===== config.mk =====
export PLATFORM = asap7
export DESIGN_NAME = switch_out_arbiter_flat
export DESIGN_NICKNAME = d
export VERILOG_FILES = /design/src/rtl/switch_out_arbiter_pkg.sv /design/src/rtl/switch_out_arbiter_if.sv /design/src/rtl/switch_out_arbiter_rr_mask_alloc.sv /design/src/rtl/switch_out_arbiter.sv /design/src/flat_wrapper.sv
export SDC_FILE = /design/constraint.sdc
export NUM_CORES = 1
export LEC_CHECK = 0
export BUFFER_PORTS_ARGS = -buffer_cell BUFx4_ASAP7_75t_R
export CORE_MARGIN = 1
export CORE_UTILIZATION = 44
export CORNER = BC
export CTS_CLUSTER_SIZE = 16
export DETAILED_ROUTE_END_ITERATION = 8
export PLACE_DENSITY = 0.67
export SLEW_MARGIN = 20
export SYNTH_ARGS = -nofsm -noshare
export SYNTH_HDL_FRONTEND = slang
export SYNTH_SLANG_ARGS = --single-unit

===== constraint.sdc =====
# times in ps, capacitances in fF
create_clock -name clk -period 440 [get_ports clk]
set_input_delay 88 -clock clk [delete_from_list [all_inputs] [get_ports clk]]
set_output_delay 88 -clock clk [all_outputs]
set_load 2 [all_outputs]

===== src/rtl/switch_out_arbiter_pkg.sv =====
// Shared switch types: port count, port masks/indices and payload word width.
// Pure declarations. No logic and no latency.
// Optional feature macro used by importers: ARB_WATCHDOG_EN.
`ifndef DATA_WIDTH
`define DATA_WIDTH 16
`endif

package switch_out_arbiter_pkg;

  localparam int NUM_PORTS  = 4;
  localparam int DATA_WIDTH = `DATA_WIDTH;

  typedef logic [NUM_PORTS-1:0]  port_mask_t;
  typedef logic [1:0]            port_idx_t;
  typedef logic [DATA_WIDTH-1:0] data_t;
  typedef logic [3:0]            idle_cnt_t;

  // The idle counter value that, incremented once more, reaches 15 and forces release.
  localparam idle_cnt_t IDLE_LAST = idle_cnt_t'(14);

endpackage


===== src/rtl/switch_out_arbiter_if.sv =====
// Request/grant and crossbar bus between the input controllers and the output arbiter.
// Wires only, so no latency. Flow control is the req/gnt handshake, with no per-word stall.
// Macro ARB_WATCHDOG_EN adds the per-input timeout pulse.
interface switch_out_arbiter_if;
  import switch_out_arbiter_pkg::*;

  logic [NUM_PORTS-1:0]            req;
  logic [NUM_PORTS*NUM_PORTS-1:0]  req_mask;
  logic [NUM_PORTS-1:0]            in_valid;
  logic [NUM_PORTS*DATA_WIDTH-1:0] in_data;
  logic [NUM_PORTS-1:0]            gnt;
  logic [NUM_PORTS-1:0]            out_valid;
  logic [NUM_PORTS*DATA_WIDTH-1:0] out_data;
  logic [NUM_PORTS-1:0]            out_busy;
  logic [NUM_PORTS-1:0]            mask_err;
`ifdef ARB_WATCHDOG_EN
  logic [NUM_PORTS-1:0]            timeout;

  modport master (
    output req, req_mask, in_valid, in_data,
    input  gnt, out_valid, out_data, out_busy, mask_err, timeout
  );
  modport slave (
    input  req, req_mask, in_valid, in_data,
    output gnt, out_valid, out_data, out_busy, mask_err, timeout
  );
`else
  modport master (
    output req, req_mask, in_valid, in_data,
    input  gnt, out_valid, out_data, out_busy, mask_err
  );
  modport slave (
    input  req, req_mask, in_valid, in_data,
    output gnt, out_valid, out_data, out_busy, mask_err
  );
`endif

endinterface


===== src/rtl/switch_out_arbiter_rr_mask_alloc.sv =====
// Round-robin whole-mask allocator. Grants each request only if all of its outputs are free.
// Combinational, with zero latency.
// A request that does not fit simply waits. It has no partial grant and does not block later inputs.
module rr_mask_alloc
  import switch_out_arbiter_pkg::*;
(
  input  port_mask_t                  req,
  input  port_mask_t [NUM_PORTS-1:0]  masks,
  input  port_mask_t                  free,
  input  port_idx_t                   rr_ptr,
  output port_mask_t                  grant,
  output port_mask_t                  own_set,
  output port_idx_t  [NUM_PORTS-1:0]  own_idx,
  output port_idx_t                   rr_ptr_nxt
);

  port_mask_t free_v;
  port_idx_t  idx;

  // Scan from rr_ptr, granting each fitting mask and shrinking the free set as grants land.
  always_comb begin
    free_v     = free;
    idx        = '0;
    grant      = '0;
    own_set    = '0;
    own_idx    = '0;
    rr_ptr_nxt = rr_ptr;
    for (int k = 0; k < NUM_PORTS; k++) begin
      idx = rr_ptr + port_idx_t'(k);
      if (req[idx] && (masks[idx] != '0) && ((masks[idx] & ~free_v) == '0)) begin
        grant[idx] = 1'b1;
        own_set    = own_set | masks[idx];
        for (int o = 0; o < NUM_PORTS; o++) begin
          if (masks[idx][o]) own_idx[o] = idx;
        end
        free_v     = free_v & ~masks[idx];
        rr_ptr_nxt = idx + port_idx_t'(1);
      end
    end
  end

endmodule


===== src/rtl/switch_out_arbiter.sv =====
// Output allocator and crossbar. Holds the owner table, round-robin pointer and registered datapath.
// Latency: grant 1 cycle after req, and words 1 cycle from input to output. Freed outputs idle 1 cycle.
// No per-word backpressure. An input waits on gnt. Macro ARB_WATCHDOG_EN enables idle-release timeout.
module switch_out_arbiter
  import switch_out_arbiter_pkg::*;
(
  input  logic                 clk,
  input  logic                 rst,
  switch_out_arbiter_if.slave  bus
);

  port_mask_t                 masks [NUM_PORTS];
  port_mask_t [NUM_PORTS-1:0] masks_p;
  data_t      [NUM_PORTS-1:0] in_dat;

  port_mask_t                 own_vld_q, own_vld_d;
  port_idx_t  [NUM_PORTS-1:0] own_idx_q, own_idx_d;
  port_mask_t                 gnt_q, gnt_d;
  port_idx_t                  rr_ptr_q, rr_ptr_d;
  port_mask_t                 out_valid_q, out_valid_d;
  data_t      [NUM_PORTS-1:0] out_data_q, out_data_d;
  port_mask_t                 req_seen_q, req_seen_d;
  port_mask_t                 mask_err_q, mask_err_d;
  port_mask_t                 force_rel;

  port_mask_t                 alloc_req, alloc_grant, alloc_own_set;
  port_idx_t  [NUM_PORTS-1:0] alloc_own_idx;
  port_idx_t                  alloc_rr_nxt;

  assign masks_p = bus.req_mask;
  assign in_dat  = bus.in_data;
  for (genvar g = 0; g < NUM_PORTS; g++) begin : g_mask
    assign masks[g] = masks_p[g];
  end

`ifdef ARB_WATCHDOG_EN
  idle_cnt_t [NUM_PORTS-1:0] idle_cnt_q, idle_cnt_d;
  port_mask_t                wd_block_q, wd_block_d;
  port_mask_t                timeout_q, timeout_d;

  // Count idle cycles of a granted input. Force release at 15, and block regrant until req toggles.
  always_comb begin
    force_rel  = '0;
    timeout_d  = '0;
    idle_cnt_d = idle_cnt_q;
    for (int i = 0; i < NUM_PORTS; i++) begin
      if (gnt_q[i] && !bus.in_valid[i]) begin
        if (idle_cnt_q[i] == IDLE_LAST) begin
          force_rel[i]  = 1'b1;
          timeout_d[i]  = 1'b1;
          idle_cnt_d[i] = '0;
        end else begin
          idle_cnt_d[i] = idle_cnt_q[i] + idle_cnt_t'(1);
        end
      end else begin
        idle_cnt_d[i] = '0;
      end
    end
    wd_block_d = bus.req & (wd_block_q | force_rel);
  end

  assign alloc_req   = bus.req & ~gnt_q & ~wd_block_q;
  assign bus.timeout = timeout_q;
`else
  assign force_rel = '0;
  assign alloc_req = bus.req & ~gnt_q;
`endif

  // Free set comes from registered ownership, so outputs released this edge sit out one cycle.
  rr_mask_alloc u_alloc (
    .req        (alloc_req),
    .masks      (masks_p),
    .free       (~own_vld_q),
    .rr_ptr     (rr_ptr_q),
    .grant      (alloc_grant),
    .own_set    (alloc_own_set),
    .own_idx    (alloc_own_idx),
    .rr_ptr_nxt (alloc_rr_nxt)
  );

  // Owner table update: release on req drop or watchdog, then apply this cycle's grants.
  always_comb begin
    own_vld_d = own_vld_q;
    own_idx_d = own_idx_q;
    gnt_d     = gnt_q & bus.req & ~force_rel;
    for (int o = 0; o < NUM_PORTS; o++) begin
      if (own_vld_q[o] && (!bus.req[own_idx_q[o]] || force_rel[own_idx_q[o]])) begin
        own_vld_d[o] = 1'b0;
      end
      if (alloc_own_set[o]) begin
        own_vld_d[o] = 1'b1;
        own_idx_d[o] = alloc_own_idx[o];
      end
    end
    gnt_d    = gnt_d | alloc_grant;
    rr_ptr_d = alloc_rr_nxt;
  end

  // Crossbar: owned outputs copy their owner's word. Unowned outputs drop valid and hold data.
  always_comb begin
    out_valid_d = '0;
    out_data_d  = out_data_q;
    for (int o = 0; o < NUM_PORTS; o++) begin
      if (own_vld_q[o]) begin
        out_valid_d[o] = bus.in_valid[own_idx_q[o]];
        out_data_d[o]  = in_dat[own_idx_q[o]];
      end
    end
  end

  // Zero-mask error pulses once per request, on the first cycle that req is seen.
  always_comb begin
    req_seen_d = bus.req;
    mask_err_d = '0;
    for (int i = 0; i < NUM_PORTS; i++) begin
      mask_err_d[i] = bus.req[i] && !req_seen_q[i] && (masks[i] == '0);
    end
  end

  // State register. Reset drops all ownership and clears the datapath with no flush.
  always_ff @(posedge clk) begin
    if (rst) begin
      own_vld_q   <= '0;
      own_idx_q   <= '0;
      gnt_q       <= '0;
      rr_ptr_q    <= '0;
      out_valid_q <= '0;
      out_data_q  <= '0;
      req_seen_q  <= '0;
      mask_err_q  <= '0;
`ifdef ARB_WATCHDOG_EN
      idle_cnt_q  <= '0;
      wd_block_q  <= '0;
      timeout_q   <= '0;
`endif
    end else begin
      own_vld_q   <= own_vld_d;
      own_idx_q   <= own_idx_d;
      gnt_q       <= gnt_d;
      rr_ptr_q    <= rr_ptr_d;
      out_valid_q <= out_valid_d;
      out_data_q  <= out_data_d;
      req_seen_q  <= req_seen_d;
      mask_err_q  <= mask_err_d;
`ifdef ARB_WATCHDOG_EN
      idle_cnt_q  <= idle_cnt_d;
      wd_block_q  <= wd_block_d;
      timeout_q   <= timeout_d;
`endif
    end
  end

  assign bus.gnt       = gnt_q;
  assign bus.out_valid = out_valid_q;
  assign bus.out_data  = out_data_q;
  assign bus.out_busy  = own_vld_q;
  assign bus.mask_err  = mask_err_q;

endmodule


===== src/flat_wrapper.sv =====
// flat-port wrapper written by rule: the top's interface ports become plain ports
module switch_out_arbiter_flat import switch_out_arbiter_pkg::*;
  (clk, rst, bus_req, bus_req_mask, bus_in_valid, bus_in_data, bus_gnt, bus_out_valid, bus_out_data, bus_out_busy, bus_mask_err);
  switch_out_arbiter_if bus_i ();
  input  logic clk;
  input  logic rst;
  input wire logic [$bits(bus_i.req)-1:0] bus_req;
  input wire logic [$bits(bus_i.req_mask)-1:0] bus_req_mask;
  input wire logic [$bits(bus_i.in_valid)-1:0] bus_in_valid;
  input wire logic [$bits(bus_i.in_data)-1:0] bus_in_data;
  output wire logic [$bits(bus_i.gnt)-1:0] bus_gnt;
  output wire logic [$bits(bus_i.out_valid)-1:0] bus_out_valid;
  output wire logic [$bits(bus_i.out_data)-1:0] bus_out_data;
  output wire logic [$bits(bus_i.out_busy)-1:0] bus_out_busy;
  output wire logic [$bits(bus_i.mask_err)-1:0] bus_mask_err;
  assign bus_i.req = bus_req;
  assign bus_i.req_mask = bus_req_mask;
  assign bus_i.in_valid = bus_in_valid;
  assign bus_i.in_data = bus_in_data;
  assign bus_gnt = bus_i.gnt;
  assign bus_out_valid = bus_i.out_valid;
  assign bus_out_data = bus_i.out_data;
  assign bus_out_busy = bus_i.out_busy;
  assign bus_mask_err = bus_i.mask_err;
  switch_out_arbiter u_core (.clk(clk), .rst(rst), .bus(bus_i));
endmodule

# Word-level counts from Yosys, hierarchy flattened

Cells that the tools add are included.
W data, S select, Z words.

Reductions and logical operators: 57
Add/sub/neg operators: 6
Bitwise operators: 29
Equality and inequality tests: 0
Muxes and demuxes: 99
Div/mod/pow operators: 0
Shift-type cells: 0
Multiply operators: 0
$lt $le $gt $ge: 12

Operator list:

| cell                  | count |
|---|---|
| $bmux W16 S2          | 4 |
| $mux W16              | 4 |
| $mux W4               | 15 |
| $mux W2               | 20 |
| $and A4 B4 Y4         | 9 |
| $not A4 Y4            | 9 |
| $bmux W1 S2           | 16 |
| $bmux W4 S2           | 4 |
| $logic_not A4 Y1      | 8 |
| $mux W8               | 4 |
| $mux W1               | 28 |
| $or A4 B4 Y4          | 7 |
| $logic_and A1 B1 Y1   | 24 |
| $lt A2 B3 Y1 const B  | 8 |
| $reduce_bool A4 Y1    | 5 |
| $add A2 B1 Y2 const B | 4 |
| $demux W1 S2          | 4 |
| $ge A2 B1 Y1 const B  | 4 |
| $logic_not A1 Y1      | 8 |
| $reduce_bool A2 Y1    | 4 |
| $reduce_or A2 Y1      | 4 |
| $add A2 B2 Y2 const B | 2 |
| $logic_or A1 B1 Y1    | 4 |
| $not A1 Y1            | 4 |

Memories kept: 0
Register bits after elaboration: 94
Memory bits (read-only): 0
Logic and storage cells: 223
Input port bits: 90
Latch bits: 0
Output and inout bits: 80
Bits in writable memories: 0

# Depth between registers and ports, before layout

Gate-level depths: netlist of the first run.

Word-level depth: 23
Gate-level depth with buffers: 16

# Modules after synthesis

A second synthesis of the first run with hierarchy kept.

Cells, all modules: 997
Area, all modules: 113.578 um2

Modules (own cells, without submodules):

| module             | cells an instance | area each (um2) | instances |
|---|---|---|---|
| switch_out_arbiter | 734               | 85.541          | 1 |
| rr_mask_alloc      | 263               | 28.037          | 1 |

# Worst setup path after synthesis of the first run

OpenSTA, ideal clock, no wires.

Path kind: input port to flip-flop
Start: input port bus_req[1]
End: register u_core.own_idx_q[7] in the netlist's numbering
Library setup time: 15.0 ps
Stages: 15
Data required time: 425.0 ps
Arrival: 393.5 ps
Setup slack: 31.4 ps
Cells stage by stage: BUFx2 > AND2x2 > AOI211x1 > OR4x1 > OR4x1 > AO21x2 > AND3x2 > AO21x2 > OR3x1 > BUFx3 > OA211x2 > BUFx6f > BUFx6f > AOI211x1 > OA221x2

Longest elaborated chain between the ends: 21
Elaborated cells between the ends (all ways): 45

RTL lines:

| what                               | line                                   | source |
|---|---|---|
| from (decl)                        | flat_wrapper.sv:7                      | `input wire logic [$bits(bus_i.req)-1:0] bus_req;` |
| $and A4 B4 Y4 *                    | switch_out_arbiter.sv:66               | `assign alloc_req = bus.req & ~gnt_q;` |
| $bmux W1 S2                        | switch_out_arbiter_rr_mask_alloc.sv:30 | `if (req[idx] && (masks[idx] != '0) && ((masks[idx] & ~free_v) == '0)) begin` |
| $mux W1 (not written as such)      | switch_out_arbiter_rr_mask_alloc.sv:30 |  |
| $logic_and A1 B1 Y1 (2 in series)  | switch_out_arbiter_rr_mask_alloc.sv:30 |  |
| $mux W4                            | switch_out_arbiter_rr_mask_alloc.sv:30 |  |
| $not A4 Y4                         | switch_out_arbiter_rr_mask_alloc.sv:30 |  |
| $and A4 B4 Y4                      | switch_out_arbiter_rr_mask_alloc.sv:30 |  |
| $logic_not A4 Y1                   | switch_out_arbiter_rr_mask_alloc.sv:30 |  |
| (+4 left out)                      | --                                     |  |
| $logic_not A4 Y1                   | switch_out_arbiter_rr_mask_alloc.sv:30 |  |
| $logic_and A1 B1 Y1                | switch_out_arbiter_rr_mask_alloc.sv:30 |  |
| $mux W4                            | switch_out_arbiter_rr_mask_alloc.sv:30 |  |
| $not A4 Y4                         | switch_out_arbiter_rr_mask_alloc.sv:30 |  |
| $and A4 B4 Y4                      | switch_out_arbiter_rr_mask_alloc.sv:30 |  |
| $logic_not A4 Y1                   | switch_out_arbiter_rr_mask_alloc.sv:30 |  |
| $logic_and A1 B1 Y1                | switch_out_arbiter_rr_mask_alloc.sv:30 |  |
| $mux W8 or $mux W4 (tied branches) | switch_out_arbiter_rr_mask_alloc.sv:30 |  |
| to (signal assigned)               | switch_out_arbiter.sv:138              | `own_idx_q <= own_idx_d;` |
| to (decl)                          | switch_out_arbiter.sv:17               | `port_idx_t [NUM_PORTS-1:0] own_idx_q, own_idx_d;` |

Every way passes the cells marked *; elsewhere a longest branch is shown, timed or not. The select of a mux whose other input is x is not followed.
A chain may end at the register's enable or synchronous reset.

# Worst setup path after layout of the first run

Start: register u_core.rr_ptr_q[1]
End: register u_core.own_idx_q[1] in the netlist's numbering

Longest elaborated chain between the ends: 21
Elaborated cells between the ends (all ways): 66

RTL lines:

| what                                                    | line                                                                                                                   | source |
|---|---|---|
| from (decl)                                             | switch_out_arbiter.sv:19                                                                                               | `port_idx_t rr_ptr_q, rr_ptr_d;` |
| from (signal assigned)                                  | switch_out_arbiter.sv:140                                                                                              | `rr_ptr_q <= rr_ptr_d;` |
| $bmux W4 S2                                             | --                                                                                                                     |  |
| $mux W4 (not written as such)                           | switch_out_arbiter_rr_mask_alloc.sv:30, switch_out_arbiter_rr_mask_alloc.sv:32, switch_out_arbiter_rr_mask_alloc.sv:36 |  |
| $and A4 B4 Y4 or $reduce_bool A4 Y1 (tied branches)     | switch_out_arbiter_rr_mask_alloc.sv:30                                                                                 |  |
| $logic_not A4 Y1 or $logic_and A1 B1 Y1 (tied branches) | switch_out_arbiter_rr_mask_alloc.sv:30                                                                                 |  |
| $logic_and A1 B1 Y1                                     | switch_out_arbiter_rr_mask_alloc.sv:30                                                                                 |  |
| $mux W4                                                 | switch_out_arbiter_rr_mask_alloc.sv:30                                                                                 |  |
| $not A4 Y4                                              | switch_out_arbiter_rr_mask_alloc.sv:30                                                                                 |  |
| $and A4 B4 Y4                                           | switch_out_arbiter_rr_mask_alloc.sv:30                                                                                 |  |
| (+5 left out)                                           | --                                                                                                                     |  |
| $logic_not A4 Y1                                        | switch_out_arbiter_rr_mask_alloc.sv:30                                                                                 |  |
| $logic_and A1 B1 Y1                                     | switch_out_arbiter_rr_mask_alloc.sv:30                                                                                 |  |
| $mux W4                                                 | switch_out_arbiter_rr_mask_alloc.sv:30                                                                                 |  |
| $not A4 Y4                                              | switch_out_arbiter_rr_mask_alloc.sv:30                                                                                 |  |
| $and A4 B4 Y4                                           | switch_out_arbiter_rr_mask_alloc.sv:30                                                                                 |  |
| $logic_not A4 Y1                                        | switch_out_arbiter_rr_mask_alloc.sv:30                                                                                 |  |
| $logic_and A1 B1 Y1                                     | switch_out_arbiter_rr_mask_alloc.sv:30                                                                                 |  |
| $mux W8 or $mux W4 (tied branches)                      | switch_out_arbiter_rr_mask_alloc.sv:30                                                                                 |  |

Several ways; a longest one is shown, not always the timed one. The select of a mux whose other input is x is not followed.

==> qor.yml, run 1 <==
outcome:
  status: "finished, final reports clean"
timing:
  fmax_mhz: 2370
  finalCritPeriodShare: 0.958
  hold_viol: 0
  rsz0062_at_grt: "no"
  tightest_slew_ps: 232
  finalCriticalPeriod_ps: 422
  relSlewSlack: 0.275
  skew_ps: 3.40
  setup_viol: 0
  drv_slew: 0
  tns_ps: 0
worst_hold_path:
  hold_depth: 3
  hold_path.class: "register to register"
setup_path:
  cp-startpoint: "u_core.rr_ptr_q[1]$_SDFFE_PP0P_"
  endpoint_kind: "register"
  crit_fanout: 27
  startpoint_type: "register"
  path_buf_inv: 1
  worst-setup-path-type: "register to register"
  cp.depth: 11
  rr_startpoint: "u_core.rr_ptr_q[1]$_SDFFE_PP0P_"
  crit_path_end: "u_core.own_idx_q[1]$_SDFFE_PP0P_"
  cp_slowest_stage_delay_ps: 57
  cpLargestDelayFamily: "compound AO/OA/AOI/OAI gates"
  path_cells: "BUFx3 > OA211x2 > AO21x2 > OA222x2 > OR3x2 > NAND3x2 > OA211x2 > OA211x2 > OA211x2 > AOI211x1 > OA221x2"
  cp_common_cell: "OA211x2"
  cp_slowest_cell: "DFFHQNx1"
  r2r_slack_ps: 18
  arrival_ps: 472
  regToRegEndpoint: "u_core.own_idx_q[1]$_SDFFE_PP0P_"
  required_ps: 490
  rr_worst_depth: 11
logic_synthesis:
  synth-adder-area-share: 0
  netlist_instances: 1074
  syn_area_per_cell_um2: 0.112
  synth_xor_area_frac: 0.00266
  synth_top_area_share: 0.228
  ys_types: 42
  synth_nets: 1164
  synth_compound_area_frac: 0.439
  syn_area_um2: 121
  yosysTopAreaCell: "OA211x2"
  synthArstFlopShare: 0
  ys_warn_count: 1
  ys_seq_area_frac: 0.227
  synth_comb_area_leader: "compound AO/OA/AOI/OAI gates"
  synthSimpleGateAreaFrac: 0.211
  synth_area_leaders: "OA211x2, DFFHQNx1, NAND2x1"
  yosys_register_bits: 94
  ys.flop_type: "DFFHQNx1"
flow_run:
  maxCapViolCount: 0
cts:
  clock-root-buffer: "BUFx4"
  cts_num_sinks: 94
  postCtsSetupBuffers: 0
  cts_tree: "done"
  cts-resized-gates: 0
  clk_pin_slew_worst_paths_ps: 23
  cts_hold_buf: 0
  clockBufferDepth: 2
  insertion_delay_ps: 50
  htree_num_levels: 3
  cts_buffers: 9
global_routing:
  grt_pass1_vias: 9409
  gr-total-overflow: 0
  grt_usage: 0.119
  grt_pass1_wl_um: 5160
  grt_max_degree: 71
routing:
  drc_errors: 0
  vias_per_cell: 8.27
  drt.antenna.violating_nets: 0
  drtIter0Drc: 372
  dr.pass1.iters: 4
  routed_wl_um: 3490
  wl_per_cell_um: 2.66
  route.vias.total: 10800
final_layout:
  final_nets: 1274
  final_cell_mix: "OA211x2, BUFx4, NAND2x1, INVx1, DFFHQNx1"
  antenna_cells: 0
  fin_area_um2: 138
  layout-drive-gt1-share: 0.435
  area.growth.synth_to_final_pct: 14.6
  layout_commonest_cell: "OA211x2"
power_and_ir_drop:
  peakVddDrop_mv: 6.41
  power.density_nw_per_um2: 18000
  leakagePower_nw: 87.6
placement:
  gp_congestion: 0.611
  io_buffers: 169
  postPlaceCellArea_um2: 136
  post-dp-hpwl_um: 2580
floorplanning:
  ios: 170
  die_w_um: 18.6
  dieArea_um2: 344
  row_count: 61
  coreArea_um2: 272
  die_h_um: 18.6
  start_util: 0.443
## worst min path at each step
| stage | slack (ps) | start | end |
|---|---|---|---|
| floorplan | 41 | u_core.req_seen_q[1]$_SDFF_PP0_ | u_core.bus.mask_err[1]$_SDFF_PP0_ |
| global placement | 43 | u_core.req_seen_q[1]$_SDFF_PP0_ | u_core.bus.mask_err[1]$_SDFF_PP0_ |
| detailed placement | 42 | u_core.req_seen_q[1]$_SDFF_PP0_ | u_core.bus.mask_err[1]$_SDFF_PP0_ |
| CTS | 44 | u_core.req_seen_q[1]$_SDFF_PP0_ | u_core.bus.mask_err[1]$_SDFF_PP0_ |
| global route | 46 | u_core.req_seen_q[1]$_SDFF_PP0_ | u_core.bus.mask_err[1]$_SDFF_PP0_ |
| finish | 44 | u_core.req_seen_q[1]$_SDFF_PP0_ | u_core.bus.mask_err[1]$_SDFF_PP0_ |
## cell families after synthesis
family | count (synthesis)
compound gates | 441
simple gates | 281
flops | 94
xor+xnor | 2
buf+inv | 256
## state kept, by name (all words and copies together), names as in the netlist
register / count
u_core.bus.out_data: 64
u_core.own_idx_q: 8
u_core.bus.gnt: 4
u_core.bus.mask_err: 4
u_core.bus.out_busy: 4
u_core.bus.out_valid: 4
u_core.req_seen_q: 4
u_core.rr_ptr_q: 2
## cell type report
class / instances / area, µm²
clock buffer: 13 / 1.66
clock inverter: 3 / 0.277
fill: 1571 / 134
inverter: 166 / 7.30
multi-input combinational: 724 / 78.8
sequential: 94 / 27.5
tap: 122 / 3.56
timing repair buffer: 189 / 19.1
## tightest hold or removal path: stages, from the launching register on
cell and delay, ps:
DFFHQNx1 37, INVx1 6, OR4x1 10, INVx1 5
## through the flow
stage | utilization | worst slack, ps | instances | total power, mW | hold WS (ps)
3_3_place_gp | 0.501 | 22.3 | 1295 | 2.25 | 43.1
5_1_grt | 0.508 | 14.0 | 1311 | 2.56 | 45.9
3_5_place_dp | 0.501 | 20.0 | 1295 | 2.26 | 42.1
2_1_floorplan | - | 31.4 | 1074 | 1.96 | 41.0
6_report | 0.508 | 18.3 | 1311 | 2.49 | 44.3
4_1_cts | 0.508 | 29.4 | 1311 | 2.47 | 43.6
## cells in the mapped netlist (2+ instances only)
cell / n
AND2x2: 28
AND3x1: 18
AND4x1: 5
AO21x1: 28
AO21x2: 3
AO221x1: 5
AO22x1: 2
AO31x2: 4
AO32x1: 11
AOI211x1: 11
AOI21x1: 22
AOI221x1: 8
AOI22x1: 2
BUFx2: 77
BUFx3: 5
BUFx6f: 5
DFFHQNx1: 94
INVx1: 164
NAND2x1: 167
NOR2x1: 15
NOR3x1: 2
OA211x2: 236
OA21x2: 21
OA221x2: 4
OAI21x1: 80
OAI22x1: 2
OR2x2: 2
OR3x1: 17
OR4x1: 23
## per-layer routing
metal | wire length [µm] | track usage | up-vias
M4 | 326 | 0.0247 | 137
M1 | - | - | 4043
M2 | 1230 | 0.259 | 5892
M7 | 0 | 0 | -
M6 | 0 | 0 | 0
M3 | 1770 | 0.253 | 775
M5 | 155 | 0.0380 | 0
## report_power, final
| group | leakage [nW] | switching (mW) | internal [mW] |
|---|---|---|---|
| sequential | 15.5 | 0.0905 | 0.485 |
| clock | 1.57 | 0.122 | 0.0981 |
| combinational | 70.6 | 0.889 | 0.804 |
No activity file was read; power rests on OpenSTA's default activity.
==> run 2, diff against run 1 <==
==> constraint.sdc (replaced) <==
# times in ps, capacitances in fF
create_clock -name clk -period 440 [get_ports clk]
set_input_delay 22 -clock clk [delete_from_list [all_inputs] [get_ports clk]]
set_output_delay 22 -clock clk [all_outputs]
set_load 2 [all_outputs]
==> run 2 against run 1 <==
  * Cell count grew 1.1%
  * Sequential share of layout area shrank 0.29 points
  * Routed wire length grew 1.0%
  * Die area is the same
  * Worst setup slack gained 7.7 ps
  * Sequential cell count is the same
  * Core utilization grew 0.75 points
  * Worst hold slack lost 44 ps
  * Clock skew grew 2.1 ps
  * Total power grew 1.7%
  * Critical endpoint unchanged
  * Largest cell class unchanged
==> qor.yml, run 2 (same netlist as run 1, synthesis figures left out) <==
setup_path:
  required_ps: 491  # about the same
  rr_startpoint: "u_core.rr_ptr_q[0]$_SDFFE_PP0P_"
  endpoint_kind: "register"
  cp-startpoint: "u_core.rr_ptr_q[0]$_SDFFE_PP0P_"
  worst-setup-path-type: "register to register"
  crit_fanout: 31  # +15%
  arrival_ps: 465  # -7 ps
  startpoint_type: "register"
global_routing:
  grt_pass1_vias: 9580  # +1.8%
  grt_pass1_wl_um: 5230  # +1.2%
  gr-total-overflow: 0  # unchanged
  grt_max_degree: 52  # -27%
  grt_usage: 0.120  # +0.00178
routing:
  drtIter0Drc: 301  # -19%
  drc_errors: 0  # unchanged
  drt.antenna.violating_nets: 0  # unchanged
  route.vias.total: 11100  # +2.1%
  wl_per_cell_um: 2.66  # -0.11%
  vias_per_cell: 8.35  # +0.97%
  routed_wl_um: 3520  # +1.0%
  dr.pass1.iters: 4  # unchanged
timing:
  tns_ps: 0  # unchanged
  finalCriticalPeriod_ps: 414  # -7.71 ps
  drv_slew: 0  # unchanged
  fmax_mhz: 2420  # +1.9%
  tightest_slew_ps: 197  # -35.2 ps
  skew_ps: 5.50  # +2.10 ps
  setup_viol: 0  # unchanged
  rsz0062_at_grt: "no"
  fin_ws_ps: 26.1  # +7.71 ps
  hold_viol: 0  # unchanged
  relSlewSlack: 0.385  # +0.110
  finalCritPeriodShare: 0.941  # -0.0175
cts:
  postCtsSetupBuffers: 0  # unchanged
  cts_num_sinks: 94  # unchanged
  cts_buffers: 9  # unchanged
  cts_hold_buf: 16  # +16
  cts-resized-gates: 0  # unchanged
  clock-root-buffer: "BUFx4"
  htree_num_levels: 3  # unchanged
  clockBufferDepth: 2  # unchanged
  cts_tree: "done"
  insertion_delay_ps: 54  # +3 ps
  clk_pin_slew_worst_paths_ps: 26  # +4 ps
final_layout:
  antenna_cells: 0  # unchanged
  layout-drive-gt1-share: 0.442  # +0.00704
  final_nets: 1289  # +1.2%
  largest_reg_flops: 64  # unchanged
  layout_commonest_cell: "OA211x2"
  area.growth.synth_to_final_pct: 16.3
  final_cell_mix: "OA211x2, BUFx4, NAND2x1, INVx1, DFFHQNx1"
power_and_ir_drop:
  peakVddDrop_mv: 6.28  # -2.0%
  power.density_nw_per_um2: 18100  # +0.25%
  leakagePower_nw: 89.8  # +2.5%
  power_mw: 2.53  # +1.7%
floorplanning:
  die_w_um: 18.6  # unchanged
  coreArea_um2: 272  # unchanged
  die_h_um: 18.6  # unchanged
  ios: 170  # unchanged
  start_util: 0.443  # unchanged
  dieArea_um2: 344  # unchanged
  row_count: 61  # unchanged
placement:
  gp_congestion: 0.635  # +3.9%
  post-dp-hpwl_um: 2600  # +0.99%
  place_ws_ps: 38.1  # +18.2 ps
  io_buffers: 169  # unchanged
worst_hold_path:
  hold_path.class: "primary input to register"
  hp-start: "bus_req_mask[0]"
flow_run:
  maxCapViolCount: 0  # unchanged
outcome:
  status: "finished, final reports clean"
-- run 2: power breakdown --
part / switching (mW) / internal, mW
registers: 0.0960 / 0.485
logic: 0.881 / 0.796
clock network: 0.128 / 0.146
-- run 2: critical path, stage by stage (launching register included) --
cell and delay (ps):
DFFHQNx2 54, BUFx6f 25, NAND2x1 22, OAI21x1 16
AO32x1 32, OR3x1 25, OR3x2 33, NAND3x2 24
OA211x2 26, OA211x2 19, OA211x2 49, AOI211x1 37
OA221x2 34
-- run 2: stage by stage --
stage,hold WS (ps),utilization,std cells,instance area [µm²]
after global routing,0.797,0.515,1326,140
after floorplan,25.0,-,1074,121
after detailed placement,41.8,0.501,1293,136
final,0.511,0.515,1326,140
after global placement,41.6,0.501,1293,136
after CTS,0.0233,0.515,1325,140
-- run 2: worst paths after layout --
check | to | slack [ps] | depth (start not counted)
setup / recovery | u_core.own_idx_q[1]$_SDFFE_PP0P_ | 26 | 12
hold / removal | u_core.bus.mask_err[0]$_SDFF_PP0_ | 0.5 | 5
setup reg to reg | u_core.own_idx_q[1]$_SDFFE_PP0P_ | 26 | 12
hold reg to reg | u_core.bus.mask_err[0]$_SDFF_PP0_ | 44 | 3
-- run 2: routing by layer --
layer,wire length [µm],part of all wire,track usage,up-vias
M1,-,-,-,4073
M2,1180,0.33,0.259,5985
M3,1840,0.52,0.267,886
M4,390,0.11,0.0281,134
M5,107,0.030,0.0261,0
M6,0,0,0,0
M7,0,0,0,-
-- run 2: final cells by class --
cell class	instances	area (µm²)
clock inverter	3	0.306
fill	1530	132
multi-input combinational	724	78.8
timing repair buffer	204	20.5
inverter	166	7.30
clock buffer	13	2.26
tap	122	3.56
sequential	94	27.5
